Note: the PDK is modified. The flow below ran on ASAP7 with modified .lib files, in which the cells' delays, pin capacitances and power were randomly rescaled. The results are therefore not those of the original ASAP7. The other PDK files (.lef, .gds, wire RC) are unchanged.

$ cat src/rtl/mna_flit_scheduler_if.sv
// Request and flit-link signal bundle for mna_flit_scheduler.
// The scheduler uses the slave modport; the requester/router side uses master.
interface mna_flit_scheduler_if;
  logic        req_valid;
  logic        req_ready;
  logic        req_write;
  logic [31:0] req_addr;
  logic [31:0] req_wdata;
  logic [7:0]  vc_free;
  logic [7:0]  vc_claim;
  logic [33:0] flit_data;
  logic        flit_valid;
  logic        flit_ready;
  logic        busy;

  modport slave (
    input  req_valid, req_write, req_addr, req_wdata, vc_free, flit_ready,
    output req_ready, vc_claim, flit_data, flit_valid, busy
  );

  modport master (
    output req_valid, req_write, req_addr, req_wdata, vc_free, flit_ready,
    input  req_ready, vc_claim, flit_data, flit_valid, busy
  );
endinterface

$ cat src/rtl/mna_flit_scheduler.sv
// Master NA request sequencer: latches one request, claims a VC, emits 2/3-flit packet.
// Define MNA_VC_ROUND_ROBIN_EN for round-robin VC selection (default: lowest index wins).
module mna_flit_scheduler #(
  parameter logic [3:0] SRC_ADDR = 4'b0001
) (
  input logic                  clk,
  input logic                  rst_n,
  mna_flit_scheduler_if.slave  bus
);

  localparam logic [2:0] IDLE  = 3'd0;
  localparam logic [2:0] ALLOC = 3'd1;
  localparam logic [2:0] HEAD  = 3'd2;
  localparam logic [2:0] BODY  = 3'd3;
  localparam logic [2:0] TAIL  = 3'd4;

  logic [2:0]  state_q, state_d;
  logic        write_q, write_d;
  logic [31:0] addr_q, addr_d;
  logic [31:0] wdata_q, wdata_d;
  logic [2:0]  vc_idx_q, vc_idx_d;
  logic [7:0]  vc_claim_q, vc_claim_d;

  logic        sel_found;
  logic [2:0]  sel_idx;

`ifdef MNA_VC_ROUND_ROBIN_EN
  logic [2:0] rr_ptr_q;
  logic [2:0] rr_cand;

  // Scan from the pointer upward; 3-bit addition gives the 7 -> 0 wrap.
  always_comb begin
    sel_found = 1'b0;
    sel_idx   = 3'd0;
    rr_cand   = 3'd0;
    for (int i = 0; i < 8; i++) begin
      rr_cand = rr_ptr_q + 3'(i);
      if (!sel_found && bus.vc_free[rr_cand]) begin
        sel_found = 1'b1;
        sel_idx   = rr_cand;
      end
    end
  end

  always_ff @(posedge clk) begin
    if (!rst_n) begin
      rr_ptr_q <= 3'd0;
    end else if (state_q == ALLOC && sel_found) begin
      rr_ptr_q <= sel_idx + 3'd1;
    end
  end
`else
  // Descending scan so the lowest set index is the last one written.
  always_comb begin
    sel_found = 1'b0;
    sel_idx   = 3'd0;
    for (int i = 7; i >= 0; i--) begin
      if (bus.vc_free[i]) begin
        sel_found = 1'b1;
        sel_idx   = 3'(i);
      end
    end
  end
`endif

  always_comb begin
    state_d    = state_q;
    write_d    = write_q;
    addr_d     = addr_q;
    wdata_d    = wdata_q;
    vc_idx_d   = vc_idx_q;
    vc_claim_d = 8'd0;
    case (state_q)
      IDLE: begin
        if (bus.req_valid) begin
          write_d = bus.req_write;
          addr_d  = bus.req_addr;
          wdata_d = bus.req_wdata;
          state_d = ALLOC;
        end
      end
      ALLOC: begin
        if (sel_found) begin
          vc_idx_d   = sel_idx;
          vc_claim_d = 8'd1 << sel_idx;
          state_d    = HEAD;
        end
      end
      HEAD: begin
        if (bus.flit_ready) state_d = write_q ? BODY : TAIL;
      end
      BODY: begin
        if (bus.flit_ready) state_d = TAIL;
      end
      TAIL: begin
        if (bus.flit_ready) state_d = IDLE;
      end
      default: state_d = IDLE;
    endcase
  end

  always_ff @(posedge clk) begin
    if (!rst_n) begin
      state_q    <= IDLE;
      write_q    <= 1'b0;
      addr_q     <= 32'd0;
      wdata_q    <= 32'd0;
      vc_idx_q   <= 3'd0;
      vc_claim_q <= 8'd0;
    end else begin
      state_q    <= state_d;
      write_q    <= write_d;
      addr_q     <= addr_d;
      wdata_q    <= wdata_d;
      vc_idx_q   <= vc_idx_d;
      vc_claim_q <= vc_claim_d;
    end
  end

  // Flit outputs decode registered state only, so they stay stable under backpressure.
  always_comb begin
    bus.flit_valid = 1'b0;
    bus.flit_data  = 34'd0;
    case (state_q)
      HEAD: begin
        bus.flit_valid = 1'b1;
        bus.flit_data  = {2'b10, vc_idx_q, addr_q[31:28], SRC_ADDR, 20'd0, ~write_q};
      end
      BODY: begin
        bus.flit_valid = 1'b1;
        bus.flit_data  = {2'b00, addr_q};
      end
      TAIL: begin
        bus.flit_valid = 1'b1;
        bus.flit_data  = {2'b01, write_q ? wdata_q : addr_q};
      end
      default: ;
    endcase
  end

  assign bus.req_ready = (state_q == IDLE);
  assign bus.busy      = (state_q != IDLE);
  assign bus.vc_claim  = vc_claim_q;

endmodule

$ cat src/flat_wrapper.sv
// flat-port wrapper written by rule: the top's interface ports become plain ports
module mna_flit_scheduler_flat 
#(
  parameter logic [3:0] SRC_ADDR = 4'b0001
)
  (clk, rst_n, bus_req_valid, bus_req_write, bus_req_addr, bus_req_wdata, bus_vc_free, bus_flit_ready, bus_req_ready, bus_vc_claim, bus_flit_data, bus_flit_valid, bus_busy);
  mna_flit_scheduler_if bus_i ();
  input logic clk;
  input logic rst_n;
  input wire logic [$bits(bus_i.req_valid)-1:0] bus_req_valid;
  input wire logic [$bits(bus_i.req_write)-1:0] bus_req_write;
  input wire logic [$bits(bus_i.req_addr)-1:0] bus_req_addr;
  input wire logic [$bits(bus_i.req_wdata)-1:0] bus_req_wdata;
  input wire logic [$bits(bus_i.vc_free)-1:0] bus_vc_free;
  input wire logic [$bits(bus_i.flit_ready)-1:0] bus_flit_ready;
  output wire logic [$bits(bus_i.req_ready)-1:0] bus_req_ready;
  output wire logic [$bits(bus_i.vc_claim)-1:0] bus_vc_claim;
  output wire logic [$bits(bus_i.flit_data)-1:0] bus_flit_data;
  output wire logic [$bits(bus_i.flit_valid)-1:0] bus_flit_valid;
  output wire logic [$bits(bus_i.busy)-1:0] bus_busy;
  assign bus_i.req_valid = bus_req_valid;
  assign bus_i.req_write = bus_req_write;
  assign bus_i.req_addr = bus_req_addr;
  assign bus_i.req_wdata = bus_req_wdata;
  assign bus_i.vc_free = bus_vc_free;
  assign bus_i.flit_ready = bus_flit_ready;
  assign bus_req_ready = bus_i.req_ready;
  assign bus_vc_claim = bus_i.vc_claim;
  assign bus_flit_data = bus_i.flit_data;
  assign bus_flit_valid = bus_i.flit_valid;
  assign bus_busy = bus_i.busy;
  mna_flit_scheduler #(.SRC_ADDR(SRC_ADDR)) u_core (.clk(clk), .rst_n(rst_n), .bus(bus_i));
endmodule
$ cat config.mk
export PLATFORM = asap7
export DESIGN_NAME = mna_flit_scheduler_flat
export DESIGN_NICKNAME = d
export VERILOG_FILES = /design/src/rtl/mna_flit_scheduler_if.sv /design/src/rtl/mna_flit_scheduler.sv /design/src/flat_wrapper.sv
export SDC_FILE = /design/constraint.sdc
export NUM_CORES = 1
export LEC_CHECK = 0
export ABC_AREA = 1
export BUFFER_PORTS_ARGS = -buffer_cell BUFx2_ASAP7_75t_R
export CAP_MARGIN = 20
export CORE_MARGIN = 1
export CORE_UTILIZATION = 47
export CORNER = TC
export CTS_BUF_LIST = BUFx8_ASAP7_75t_R
export CTS_CLUSTER_DIAMETER = 20
export DETAILED_ROUTE_END_ITERATION = 10
export GPL_TIMING_DRIVEN = 0
export PLACE_DENSITY = 0.77
export SLEW_MARGIN = 20
export SYNTH_ARGS = -nofsm -noshare
export SYNTH_HDL_FRONTEND = slang
export SYNTH_SLANG_ARGS = --single-unit
export TC_NLDM_LIB_FILES = /design/modified/asap7sc7p5t_AO_RVT_TT_nldm_211120.lib /design/modified/asap7sc7p5t_INVBUF_RVT_TT_nldm_220122.lib /design/modified/asap7sc7p5t_OA_RVT_TT_nldm_211120.lib /design/modified/asap7sc7p5t_SIMPLE_RVT_TT_nldm_211120.lib /design/modified/asap7sc7p5t_SEQ_RVT_TT_nldm_220123.lib
$ cat constraint.sdc
# times in ps, capacitances in fF
create_clock -name clk -period 710 [get_ports clk]
set_input_delay 142 -clock clk [delete_from_list [all_inputs] [get_ports clk]]
set_output_delay 142 -clock clk [all_outputs]
set_load 0.5 [all_outputs]
$ cat asap7_excerpts/config.mk
# Excerpt of asap7/config.mk
# The design's config.mk overrides what is set with ?=.
export DONT_USE_CELLS          = *x1p*_ASAP7* *xp*_ASAP7*
export DONT_USE_CELLS          += SDF* ICG*
export IO_PLACER_H             ?= M4
export IO_PLACER_V             ?= M5
export MIN_ROUTING_LAYER       ?= M2
export MIN_CLK_ROUTING_LAYER   ?= M4
export MAX_ROUTING_LAYER       ?= M7
$ cat asap7_excerpts/tech.lef
# Excerpt of asap7/lef/asap7_tech_1x_201209.lef
LAYER M2
  TYPE ROUTING ;
  DIRECTION HORIZONTAL ;
  WIDTH 0.018 ;
  PITCH 0.045 0.036 ;
END M2
LAYER M3
  TYPE ROUTING ;
  DIRECTION VERTICAL ;
  PITCH 0.036 ;
  WIDTH 0.018 ;
END M3
LAYER M4
  TYPE ROUTING ;
  DIRECTION HORIZONTAL ;
  PITCH 0.048 ;
  WIDTH 0.024 ;
END M4
LAYER M5
  TYPE ROUTING ;
  DIRECTION VERTICAL ;
  PITCH 0.048 ;
  WIDTH 0.024 ;
END M5
LAYER M6
  TYPE ROUTING ;
  DIRECTION HORIZONTAL ;
  PITCH 0.064 ;
  WIDTH 0.032 ;
END M6
LAYER M7
  TYPE ROUTING ;
  DIRECTION VERTICAL ;
  PITCH 0.064 ;
  WIDTH 0.032 ;
  TYPE ROUTING ;
  DIRECTION VERTICAL ;
END M7
# Excerpt of asap7/lef/asap7sc7p5t_28_R_1x_220121a.lef
SITE asap7sc7p5t
  CLASS CORE ;
  SIZE 0.054 BY 0.270 ;
END asap7sc7p5t
$ cat asap7_excerpts/setRC.tcl
# Excerpt of asap7/setRC.tcl
# Resistance in kohm and capacitance in fF, per um of wire. Final timing uses extracted values instead.
set_layer_rc -layer M2 -resistance 4.62311E-02 -capacitance 1.84542E-01
set_layer_rc -layer M3 -resistance 3.63251E-02 -capacitance 1.53955E-01
set_layer_rc -layer M4 -resistance 2.03083E-02 -capacitance 1.89434E-01
set_layer_rc -layer M5 -resistance 1.93005E-02 -capacitance 1.71593E-01
set_layer_rc -layer M6 -resistance 1.18619E-02 -capacitance 1.76146E-01
set_layer_rc -layer M7 -resistance 1.25311E-02 -capacitance 1.47030E-01
set_wire_rc -signal -resistance 3.23151E-02 -capacitance 1.73323E-01
set_wire_rc -clock -resistance 5.13971E-02 -capacitance 1.44549E-01
$ cat asap7_excerpts/modified/cells.lib
/* modified .lib: these are not the original PDK's values */
/* An excerpt, not the whole library; the values are the modified ones that the flow read. Cells:
   for some kinds of gate, the type with the most instances after synthesis of the first run. It
   also covers part of the worst setup path after layout of the first run. Delay tables are given
   for some arcs of that path, cut to the rows and columns near its slews and loads. Where several
   tables fit an arc's edges, the slowest sets its delay; tables that set no delay on this path are
   left out. Further tables are examples, with their first few index points only. Units and nominal
   conditions, the same in each file, are given once. Everything else is left out. */
/* /design/modified/asap7sc7p5t_AO_RVT_TT_nldm_211120.lib (modified) */
library (asap7sc7p5t_AO_RVT_TT_nldm_211120) {
  delay_model : table_lookup;
  capacitive_load_unit (1,ff);
  leakage_power_unit : "1pW";
  time_unit : "1ps";
  voltage_unit : "1V";
  nom_voltage : 0.7;
  lu_table_template (delay_template_7x7_x1) {
    variable_1 : input_net_transition;
    variable_2 : total_output_net_capacitance;
  }
  cell (AO21x1_ASAP7_75t_R) {
    area : 0.08748;
    leakage_power () {
      value : 165.013;
    }
    pin (Y) {
      direction : output;
      function : "(A1 * A2) + (B)";
    }
    pin (A1) {
      direction : input;
      capacitance : 0.711712;
    }
    pin (A2) {
      direction : input;
      capacitance : 0.729626;
    }
    pin (B) {
      direction : input;
      capacitance : 0.730543;
    }
  }
  cell (AOI21x1_ASAP7_75t_R) {
    area : 0.11664;
    pin (Y) {
      direction : output;
      function : "(!A1 * !B) + (!A2 * !B)";
      timing () {
        related_pin : "B";
        timing_sense : negative_unate;
        timing_type : combinational;
        when : "(A1 * !A2)";
        cell_rise (delay_template_7x7_x1) {
          index_1 ("20, 40, 80");
          index_2 ("0.72, 1.44, 2.88");
          values ( \
            "17.2615, 20.7908, 27.3403", \
            "22.2372, 27.0191, 34.9008", \
            "28.8826, 35.2451, 45.8635" \
          );
        }
      }
    }
    pin (A1) {
      direction : input;
      capacitance : 1.42403;
    }
    pin (A2) {
      direction : input;
      capacitance : 1.23301;
    }
    pin (B) {
      direction : input;
      capacitance : 1.45199;
    }
  }
}
/* /design/modified/asap7sc7p5t_INVBUF_RVT_TT_nldm_220122.lib (modified) */
library (asap7sc7p5t_INVBUF_RVT_TT_nldm_211120) {
  lu_table_template (delay_template_7x7_x1) {
    variable_1 : input_net_transition;
    variable_2 : total_output_net_capacitance;
  }
  cell (BUFx2_ASAP7_75t_R) {
    area : 0.0729;
    leakage_power () {
      value : 167.804;
    }
    pin (Y) {
      direction : output;
      function : "A";
    }
    pin (A) {
      direction : input;
      capacitance : 0.641135;
    }
  }
  cell (BUFx6f_ASAP7_75t_R) {
    area : 0.1458;
    pin (Y) {
      direction : output;
      function : "A";
      timing () {
        related_pin : "A";
        timing_sense : positive_unate;
        timing_type : combinational;
        cell_rise (delay_template_7x7_x1) {
          index_1 ("40, 80");
          index_2 ("11.52, 23.04, 46.08");
          values ( \
            "40.6069, 50.9, 70.8643", \
            "49.6214, 59.9279, 79.9404" \
          );
        }
      }
    }
    pin (A) {
      direction : input;
      capacitance : 1.44344;
    }
  }
  cell (INVx1_ASAP7_75t_R) {
    area : 0.04374;
    leakage_power () {
      value : 72.6455;
    }
    pin (Y) {
      direction : output;
      function : "!A";
    }
    pin (A) {
      direction : input;
      capacitance : 0.750113;
    }
  }
  cell (INVx2_ASAP7_75t_R) {
    area : 0.05832;
    pin (Y) {
      direction : output;
      function : "!A";
      timing () {
        related_pin : "A";
        timing_sense : negative_unate;
        timing_type : combinational;
        cell_rise (delay_template_7x7_x1) {
          index_1 ("40, 80");
          index_2 ("2.88, 5.76");
          values ( \
            "14.0584, 19.4678", \
            "19.0698, 26.6702" \
          );
        }
      }
    }
    pin (A) {
      direction : input;
      capacitance : 1.4433;
    }
  }
}
/* /design/modified/asap7sc7p5t_OA_RVT_TT_nldm_211120.lib (modified) */
library (asap7sc7p5t_OA_RVT_TT_nldm_211120) {
  lu_table_template (delay_template_7x7_x1) {
    variable_1 : input_net_transition;
    variable_2 : total_output_net_capacitance;
  }
  power_lut_template (power_template_7x7_x1) {
    variable_1 : input_transition_time;
    variable_2 : total_output_net_capacitance;
  }
  cell (OA211x2_ASAP7_75t_R) {
    area : 0.11664;
    leakage_power () {
      value : 114.081;
    }
    pin (Y) {
      direction : output;
      function : "(A1 * B * C) + (A2 * B * C)";
      internal_power () {
        related_pin : "C";
        when : "(!A1 * A2 * B)";
        rise_power (power_template_7x7_x1) {
          index_1 ("5, 10");
          index_2 ("1.44, 2.88");
          values ( \
            "0.162381, 0.167715", \
            "0.160681, 0.166135" \
          );
        }
      }
    }
    pin (A1) {
      direction : input;
      capacitance : 0.527139;
    }
    pin (A2) {
      direction : input;
      capacitance : 0.558261;
    }
    pin (B) {
      direction : input;
      capacitance : 0.425317;
    }
    pin (C) {
      direction : input;
      capacitance : 0.43681;
    }
  }
  cell (OAI21x1_ASAP7_75t_R) {
    area : 0.11664;
    pin (Y) {
      direction : output;
      function : "(!A1 * !A2) + (!B)";
      timing () {
        related_pin : "A2";
        timing_sense : negative_unate;
        timing_type : combinational;
        cell_fall (delay_template_7x7_x1) {
          index_1 ("20, 40");
          index_2 ("0.72, 1.44");
          values ( \
            "13.2317, 16.0627", \
            "16.7339, 20.1537" \
          );
        }
      }
    }
    pin (A1) {
      direction : input;
      capacitance : 1.20139;
    }
    pin (A2) {
      direction : input;
      capacitance : 1.0287;
    }
    pin (B) {
      direction : input;
      capacitance : 1.35075;
    }
  }
}
/* /design/modified/asap7sc7p5t_SIMPLE_RVT_TT_nldm_211120.lib (modified) */
library (asap7sc7p5t_SIMPLE_RVT_TT_nldm_211120) {
  lu_table_template (delay_template_7x7_x1) {
    variable_1 : input_net_transition;
    variable_2 : total_output_net_capacitance;
  }
  power_lut_template (power_template_7x7_x1) {
    variable_1 : input_transition_time;
    variable_2 : total_output_net_capacitance;
  }
  cell (AND2x2_ASAP7_75t_R) {
    area : 0.08748;
    leakage_power () {
      value : 178.245;
    }
    pin (Y) {
      direction : output;
      function : "(A * B)";
      timing () {
        related_pin : "A";
        timing_sense : positive_unate;
        timing_type : combinational;
        cell_rise (delay_template_7x7_x1) {
          index_1 ("5, 10");
          index_2 ("1.44, 2.88, 5.76");
          values ( \
            "24.527, 29.0497, 36.9076", \
            "26.0559, 30.565, 38.4531" \
          );
        }
      }
    }
    pin (A) {
      direction : input;
      capacitance : 0.739489;
    }
    pin (B) {
      direction : input;
      capacitance : 0.805273;
    }
  }
  cell (NAND2x1_ASAP7_75t_R) {
    area : 0.08748;
    leakage_power () {
      value : 75.7255;
    }
    pin (Y) {
      direction : output;
      function : "(!A) + (!B)";
      timing () {
        related_pin : "A";
        timing_sense : negative_unate;
        timing_type : combinational;
        cell_rise (delay_template_7x7_x1) {
          index_1 ("5, 10");
          index_2 ("0.72, 1.44, 2.88");
          values ( \
            "10.3771, 13.3413, 19.1228", \
            "12.0925, 15.154, 20.9162" \
          );
        }
      }
      internal_power () {
        related_pin : "B";
        rise_power (power_template_7x7_x1) {
          index_1 ("5, 10");
          index_2 ("0.72, 1.44");
          values ( \
            "0.22104, 0.229833", \
            "0.212344, 0.219233" \
          );
        }
      }
    }
    pin (A) {
      direction : input;
      capacitance : 1.14861;
    }
    pin (B) {
      direction : input;
      capacitance : 1.14878;
    }
  }
  cell (NOR2x1_ASAP7_75t_R) {
    area : 0.08748;
    leakage_power () {
      value : 105.04;
    }
    pin (Y) {
      direction : output;
      function : "(!A * !B)";
      timing () {
        related_pin : "B";
        timing_sense : negative_unate;
        timing_type : combinational;
        cell_fall (delay_template_7x7_x1) {
          index_1 ("20, 40, 80");
          index_2 ("0.72, 1.44, 2.88, 5.76");
          values ( \
            "12.383, 15.7241, 21.059, 31.0569", \
            "16.195, 20.7489, 27.7766, 38.5774", \
            "21.3997, 27.5181, 37.2107, 51.6248" \
          );
        }
      }
    }
    pin (A) {
      direction : input;
      capacitance : 1.1015;
    }
    pin (B) {
      direction : input;
      capacitance : 1.1189;
    }
  }
  cell (OR3x1_ASAP7_75t_R) {
    area : 0.08748;
    leakage_power () {
      value : 112.617;
    }
    pin (Y) {
      direction : output;
      function : "(A) + (B) + (C)";
      timing () {
        related_pin : "A";
        timing_sense : positive_unate;
        timing_type : combinational;
        cell_rise (delay_template_7x7_x1) {
          index_1 ("5, 10");
          index_2 ("0.72, 1.44, 2.88");
          values ( \
            "10.2446, 12.601, 17.0791", \
            "11.5349, 13.8869, 18.372" \
          );
        }
      }
    }
    pin (A) {
      direction : input;
      capacitance : 0.828113;
    }
    pin (B) {
      direction : input;
      capacitance : 0.774287;
    }
    pin (C) {
      direction : input;
      capacitance : 0.774687;
    }
  }
}
/* /design/modified/asap7sc7p5t_SEQ_RVT_TT_nldm_220123.lib (modified) */
library (asap7sc7p5t_SEQ_RVT_TT_nldm_220123) {
  lu_table_template (delay_template_7x7) {
    variable_1 : input_net_transition;
    variable_2 : total_output_net_capacitance;
  }
  power_lut_template (passive_power_template_7x1) {
    variable_1 : input_transition_time;
  }
  cell (DFFHQNx1_ASAP7_75t_R) {
    area : 0.2916;
    leakage_power () {
      value : 158.519;
    }
    pin (QN) {
      direction : output;
      function : "IQN";
      timing () {
        related_pin : "CLK";
        timing_sense : non_unate;
        timing_type : rising_edge;
        cell_fall (delay_template_7x7) {
          index_1 ("20, 40");
          index_2 ("2.88, 5.76");
          values ( \
            "62.6752, 74.8564", \
            "68.1905, 80.3737" \
          );
        }
      }
    }
    pin (CLK) {
      direction : input;
      capacitance : 0.678872;
      internal_power () {
        when : "(!D * !QN)";
        fall_power (passive_power_template_7x1) {
          index_1 ("5, 10, 20");
          values ( \
            "0.694343, 0.69019, 0.683052" \
          );
        }
      }
    }
    pin (D) {
      direction : input;
      capacitance : 0.799115;
    }
    ff (IQN,IQNN) {
      clocked_on : "CLK";
      next_state : "!D";
    }
  }
}
(results with the modified .lib)
; Cells and area after synthesis of the first run, for the excerpt's cell types
[synth_cell_usage]
columns = lib_cell, count, area_um2
row1 = DFFHQNx1, 79, 23.036
row2 = NAND2x1, 73, 6.386
row3 = OA211x2, 65, 7.582
row4 = OR3x1, 42, 3.674
row5 = OAI21x1, 36, 4.199
row6 = INVx1, 34, 1.487
row7 = NOR2x1, 22, 1.925
row8 = BUFx2, 17, 1.239
row9 = AO21x1, 13, 1.137
row10 = AOI21x1, 6, 0.700
row11 = INVx2, 2, 0.117
row12 = BUFx6f, 1, 0.146
row13 = AND2x2, 1, 0.087
row14 = other types (11), 25, 3.441
row15 = all cells, 416, 55.156

; Slew, load and delay along the final worst setup path of the first run
; With extracted wires. A load is pins plus wire; the timer also models wire resistance, so a delay can differ from the table's value at that load.
[layout_path_start]
path_kind = flip-flop to output port
launch_clock_arrival_ps = 75.7
[layout_arcs]
columns = lib_cell, arc, edge_in_out, input_wire_delay_ps, input_transition_ps, output_load_fF, cell_delay_ps
row1 = DFFHQNx1, CLK -> QN, rise -> fall, 0.0, 25.9, 5.38, 74.6
row2 = INVx2, A -> Y, fall -> rise, 0.4, 51.6, 4.83, 19.5
row3 = NOR2x1, B -> Y, rise -> fall, 0.3, 24.3, 2.07, 19.3
row4 = INVx1, A -> Y, fall -> rise, 0.1, 28.9, 3.72, 19.2
row5 = NOR2x1, B -> Y, rise -> fall, 0.4, 27.3, 1.68, 18.5
row6 = AOI21x1, B -> Y, fall -> rise, 0.2, 29.9, 2.50, 29.1
row7 = BUFx4f, A -> Y, rise -> rise, 0.3, 38.3, 12.41, 46.7
row8 = BUFx6f, A -> Y, rise -> rise, 0.6, 42.1, 12.05, 39.8
row9 = OAI21x1, A2 -> Y, rise -> fall, 4.1, 33.6, 0.82, 16.0
row10 = BUFx2, A -> Y, fall -> fall, 0.1, 16.8, 0.68, 27.2
[layout_path_end]
arrival_ps = 392.1
t_required_ps = 568.0
slack_ps = 175.9

(results with the modified .lib)
==> impl_metrics.ini, run 1 <==
[clocking]
cts_buffers = 9
hold_buffers = 0
cts_tree = done
ctsResizeCount = 0
clkSlewWorstSetupHoldPaths_ps = 26
clock_path_buffers = 2
h-tree-depth = 3
cts_root_buf = BUFx8
cts_setup_buffers = 0
clkSinkCount = 79
insertion_delay_ps = 77

[job]
cap_violations = 0

[critical_path]
cp_cell_sequence = INVx2 > NOR2x1 > INVx1 > NOR2x1 > AOI21x1 > BUFx4f > BUFx6f > OAI21x1 > BUFx2
cpPeakStageDelay_ps = 75
crit_type = register to primary output
crit_slowest_cell = DFFHQNx1
worstSetupStartpointType = register
critPathMostFrequentCell = NOR2x1
worstPathArrival_ps = 392
cp_max_fo = 10
worst_setup_path_end_kind = primary output
worstPathRequired_ps = 568

[synthesis]
syn_nets = 493
synth_area_per_cell_um2 = 0.133
ys_types = 24
synthTopCellsByArea = DFFHQNx1 42%, OA211x2 14%, NAND2x1 12%, OAI21x1 7.6%, OR3x1 6.7%
synth_seq_area_share = 0.418
synth-seq-cells = 79
netlist_instances = 416
yosysTopAreaCellShare = 0.418
syn_area_um2 = 55.2
yosysTopAreaCell = DFFHQNx1
yosysWarnings = 1

[place]
dp_hpwl_um = 957
portBuffers = 121
gp_congestion = 0.556
postPlaceCellArea_um2 = 66.3
dp.cells = 615
dp_slack_ps = 263

[sta]
hold_slack_ps = 65.1
report.final.hold_viol_count = 0
finalMaxSlewViolations = 0
tightest_slew_ps = 82.0
timing.final.ws_setup_ps = 176
setup-tns-final_ps = 0
grt_setup_unrepaired = no
post-route-min-period_ps = 534
fin_crit_sh = 0.752
skew_ps = 5.35
max_slew_margin = 0.744
clock.fmax_ghz = 1.87
finalSetupViolCount = 0

[die]
die_w_um = 12.8
num_io_pins = 122
row_count = 39
core_um2 = 114
dieArea_um2 = 165
dieHeight_um = 12.8
start_util = 0.485

[cells_and_area]
n_antenna_cell = 0
drive_gt1_frac = 0.438
n_fill_cell = 622
finalNetCount = 625
stdcell_area_um2 = 68.7
areaGrowthSynthToFinish_pct = 24.6
instances_no_fill = 631
utilization = 0.604

[grt]
track_usage = 0.0937
grt_overflow = 0
grt_max_degree = 15
grt_pass1_vias = 4243
grt_first_pass_wirelength_mm = 1.97

[route]
route.detailed.drc = 0
via_per_inst = 6.56
vias = 4140
drt-total-wl_mm = 1.24
routedWlPerCell_um = 1.96
firstDrtPassIters = 4
drt-initial-drc-count = 94
ant_nets = 0

[power]
irDropWorstVdd_v = 0.00485
cellPowerDensity_nw_per_um2 = 10000
p_leak_nw = 58.6
total_power_mw = 0.689

[worst_hold_path]
worstHoldPathType = register to register

[outcome]
status = finished, final reports clean
## cell usage in the layout (no fill, tap or decap), types with 2 or more instances in the layout
cell type  count
INVx2          2
INVx4          3
BUFx12f        5
INVx3          2
OR3x1         42
NOR2x1        22
OR4x1          4
AO21x1        13
DFFHQNx1      79
AOI21x1        6
BUFx8          9
BUFx4f         4
INVx1         34
BUFx2        138
NAND2x1       73
OAI21x1       36
BUFx3          5
OA211x2       65
## worst max-delay path: cells and delay by family (launching register included)
family | cells | cell delay, ps
AOI/OAI and AO/OA | 2 | 45
buffers and inverters | 5 | 152
DFF | 1 | 75
and+or+nand+nor | 2 | 38
## metal layers
layer / vias to the layer above / global-route usage / wire length (um)
M1: 1686 / - / -
M2: 2106 / 0.203 / 444
M3: 277 / 0.182 / 574
M4: 71 / 0.0347 / 150
M5: 0 / 0.0414 / 67
M6: 0 / 0 / 0
M7: - / 0 / 0
## where the power goes
part           internal (mW)  total, mW  switching, mW  leakage [nW]
registers              0.242      0.277         0.0352          12.3
logic                  0.138      0.274          0.136          42.6
clock network         0.0691      0.138         0.0687          3.79
total                  0.449      0.689          0.240          58.6
## cell type report
class	instances	area (um2)	share of cell area
flip-flops and latches	79	23.0	0.335
clock buffers	9	1.57	0.0229
well taps	78	2.27	0.0331
clock inverters	7	0.875	0.0127
repair buffers	121	8.82	0.128
multi-input cells	268	26.8	0.391
plain buffers	32	3.60	0.0524
inverters	37	1.68	0.0244
## cell usage after synthesis
cell type	number
AND2x2	1
AO21x1	13
AOI21x1	6
BUFx12f	5
BUFx2	17
BUFx3	5
BUFx4f	4
BUFx6f	1
DFFHQNx1	79
INVx1	34
INVx2	2
INVx3	1
NAND2x1	73
NAND2x2	1
NAND3x1	1
NOR2x1	22
OA211x2	65
OA21x2	1
OAI21x1	36
OAI22x1	1
OR2x2	1
OR3x1	42
OR3x2	1
OR4x1	4
## state kept, by name, indices dropped and copies added (netlist names)
register,count
u_core.addr_q,32
u_core.wdata_q,32
u_core.bus.vc_claim,8
u_core.state_q,3
u_core.vc_idx_q,3
u_core.write_q,1
## worst paths after layout
| kind | start | end | slack, ps | cells past startpoint |
|---|---|---|---|---|
| worst max-delay path | u_core.state_q[2] | bus_flit_data[22] | 176 | 9 |
| worst min-delay path | u_core.vc_idx_q[2] | u_core.vc_idx_q[2] | 65 | 2 |
| worst max register to register | u_core.state_q[0] | u_core.addr_q[3] | 423 | 8 |
| worst min register to register | u_core.vc_idx_q[2] | u_core.vc_idx_q[2] | 65 | 2 |
## cell families after synthesis
logic type | synth area share
and+or+nand+nor | 0.235
AOI/OAI and AO/OA | 0.251
DFF | 0.418
buffers and inverters | 0.0957
Note: power is estimated with default switching activity, not from simulation.
==> run 2: changes to the inputs <==
--- a/config.mk
+++ b/config.mk
@@ -15,7 +15,7 @@
 export CTS_CLUSTER_DIAMETER = 20
 export DETAILED_ROUTE_END_ITERATION = 10
 export GPL_TIMING_DRIVEN = 0
-export PLACE_DENSITY = 0.77
+export PLACE_DENSITY = 0.8
 export SLEW_MARGIN = 20
 export SYNTH_ARGS = -nofsm -noshare
 export SYNTH_HDL_FRONTEND = slang
==> constraint.sdc (replaced) <==
# times in ps, capacitances in fF
create_clock -name clk -period 450 [get_ports clk]
set_input_delay 90 -clock clk [delete_from_list [all_inputs] [get_ports clk]]
set_output_delay 90 -clock clk [all_outputs]
set_load 0.5 [all_outputs]
(results with the modified .lib)
==> impl_metrics.ini, run 2 (synthesized netlist as in run 1, its figures left out) <==
[cells_and_area]
areaGrowthSynthToFinish_pct = 27.0
stdcell_area_um2 = 70.0
final_common_cell = BUFx2
drive_gt1_frac = 0.453
layout_common_cells = 128 x BUFx2, 77 x DFFHQNx1, 72 x NAND2x1
n_antenna_cell = 0
finalNetCount = 633
instances_no_fill = 639

[critical_path]
crit_type = register to primary output
worstPathArrival_ps = 352
cp_num_cells = 7
worstPathRequired_ps = 360
cp_cell_sequence = NAND2x2 > NOR2x2 > AOI21x1 > BUFx6f > OA21x2 > OAI21x1 > BUFx2
worst_setup_path_end_kind = primary output
cp_max_fo = 8
path_delay_family = flip-flops
reg2reg_depth = 9
cpPeakStageDelay_ps = 79
worstSetupStartpointType = register
crit_slowest_cell = DFFHQNx2
path_buf_inv = 2

[clocking]
cts_tree = done
clock_path_buffers = 2
insertion_delay_ps = 77
h-tree-depth = 3
clkSlewWorstSetupHoldPaths_ps = 26
cts_root_buf = BUFx8
hold_buffers = 0
clkSinkCount = 79
cts_buffers = 9

[sta]
max_slew_margin = 0.773
fin_crit_sh = 0.982
tightest_slew_ps = 72.7
finalSetupViolCount = 0
finalMaxSlewViolations = 0
post-route-min-period_ps = 442
clock.fmax_ghz = 2.26
timing.final.ws_setup_ps = 8.23
report.final.hold_viol_count = 0
grt_setup_unrepaired = yes
skew_ps = 4.63

[grt]
grt_pass1_vias = 4235
grt_first_pass_wirelength_mm = 1.99
grt_overflow = 0
grt_max_degree = 15
track_usage = 0.0953

[route]
ant_nets = 0
routedWlPerCell_um = 1.99
routed-wl-m3_um = 615
route.detailed.drc = 0
m2_length_um = 457
vias = 4319
via_per_inst = 6.76
m4_length_um = 151
drt-initial-drc-count = 73
firstDrtPassIters = 4
drt-total-wl_mm = 1.27

[place]
gp_congestion = 0.559
dp_hpwl_um = 973
postPlaceCellArea_um2 = 66.3
portBuffers = 121
dp.cells = 615
dp_slack_ps = 57.7

[die]
num_io_pins = 122
dieArea_um2 = 165
die_w_um = 12.8
core_um2 = 114
dieHeight_um = 12.8
row_count = 39
start_util = 0.485

[outcome]
status = finished, final reports clean

[worst_hold_path]
worstHoldPathType = input port to register
worstHoldPathCells = 3

[power]
p_leak_nw = 62.5
total_power_mw = 1.12
irDropWorstVdd_v = 0.00783
cellPowerDensity_nw_per_um2 = 15900

[job]
cap_violations = 0
run 2: changes by cell type in the layout (fill, tap and decap cells not counted), moves of 2 or more:
cell,previous run,this run
BUFx3,5,20
DFFHQNx1,79,77
BUFx6f,1,3
NOR2x1,22,20
NOR2x2,0,2
BUFx2,138,128
DFFHQNx2,0,2
run 2: per-layer routing:
metal  GRT usage  share of wire  up-vias
M1             -              -     1702
M2         0.203           0.36     2255
M3         0.190           0.48      289
M4        0.0488           0.12       73
M5        0.0253          0.038        0
M6             0              0        0
M7             0              0        -
run 2: layout make-up:
class,count,area [um2]
Clock inverter,7,0.875
Buffer,32,3.83
Multi-Input combinational cell,268,27.0
Sequential cell,79,23.1
Clock buffer,9,1.57
Fill cell,613,43.7
Timing Repair Buffer,129,9.72
Inverter,37,1.68
Tap cell,78,2.27
run 2: repair_timing:
| item | 4_1_cts | 5_1_grt |
|---|---|---|
| resized for setup | 4 | 17 |
| setup endpoints to repair | 29 | 21 |
| setup buffers | 4 | 4 |
| pin swaps | 1 | 2 |
| gates cloned | 0 | 0 |
run 2: tightest hold or removal path: stages:
cell and delay [ps]:
BUFx2 27, OR4x1 16, INVx1 5
run 2: path summary, 6_finish.rpt:
kind                                         start                     end  slack (ps)
worst min-delay path                bus_vc_free[0]  u_core.bus.vc_claim[5]          45
worst min register to register  u_core.vc_idx_q[2]      u_core.vc_idx_q[2]          66
worst max-delay path             u_core.state_q[1]       bus_flit_data[27]           8
worst max register to register   u_core.state_q[2]        u_core.addr_q[8]         159
run 2: stage by stage:
step	hold WS, ps	util	setup TNS (ps)
after global routing	42.8	0.616	-1.78
after global placement	64.4	0.583	0
final	45.3	0.616	0
after CTS	43.7	0.608	0
after floorplan	62.6	-	0
after detailed placement	65.7	0.583	0
run 2: power breakdown:
part / switching [mW] / leakage [nW] / total, mW / internal (mW)
Clock: 0.109 / 3.79 / 0.218 / 0.109
Sequential: 0.0568 / 12.3 / 0.439 / 0.382
Combinational: 0.221 / 46.3 / 0.460 / 0.239
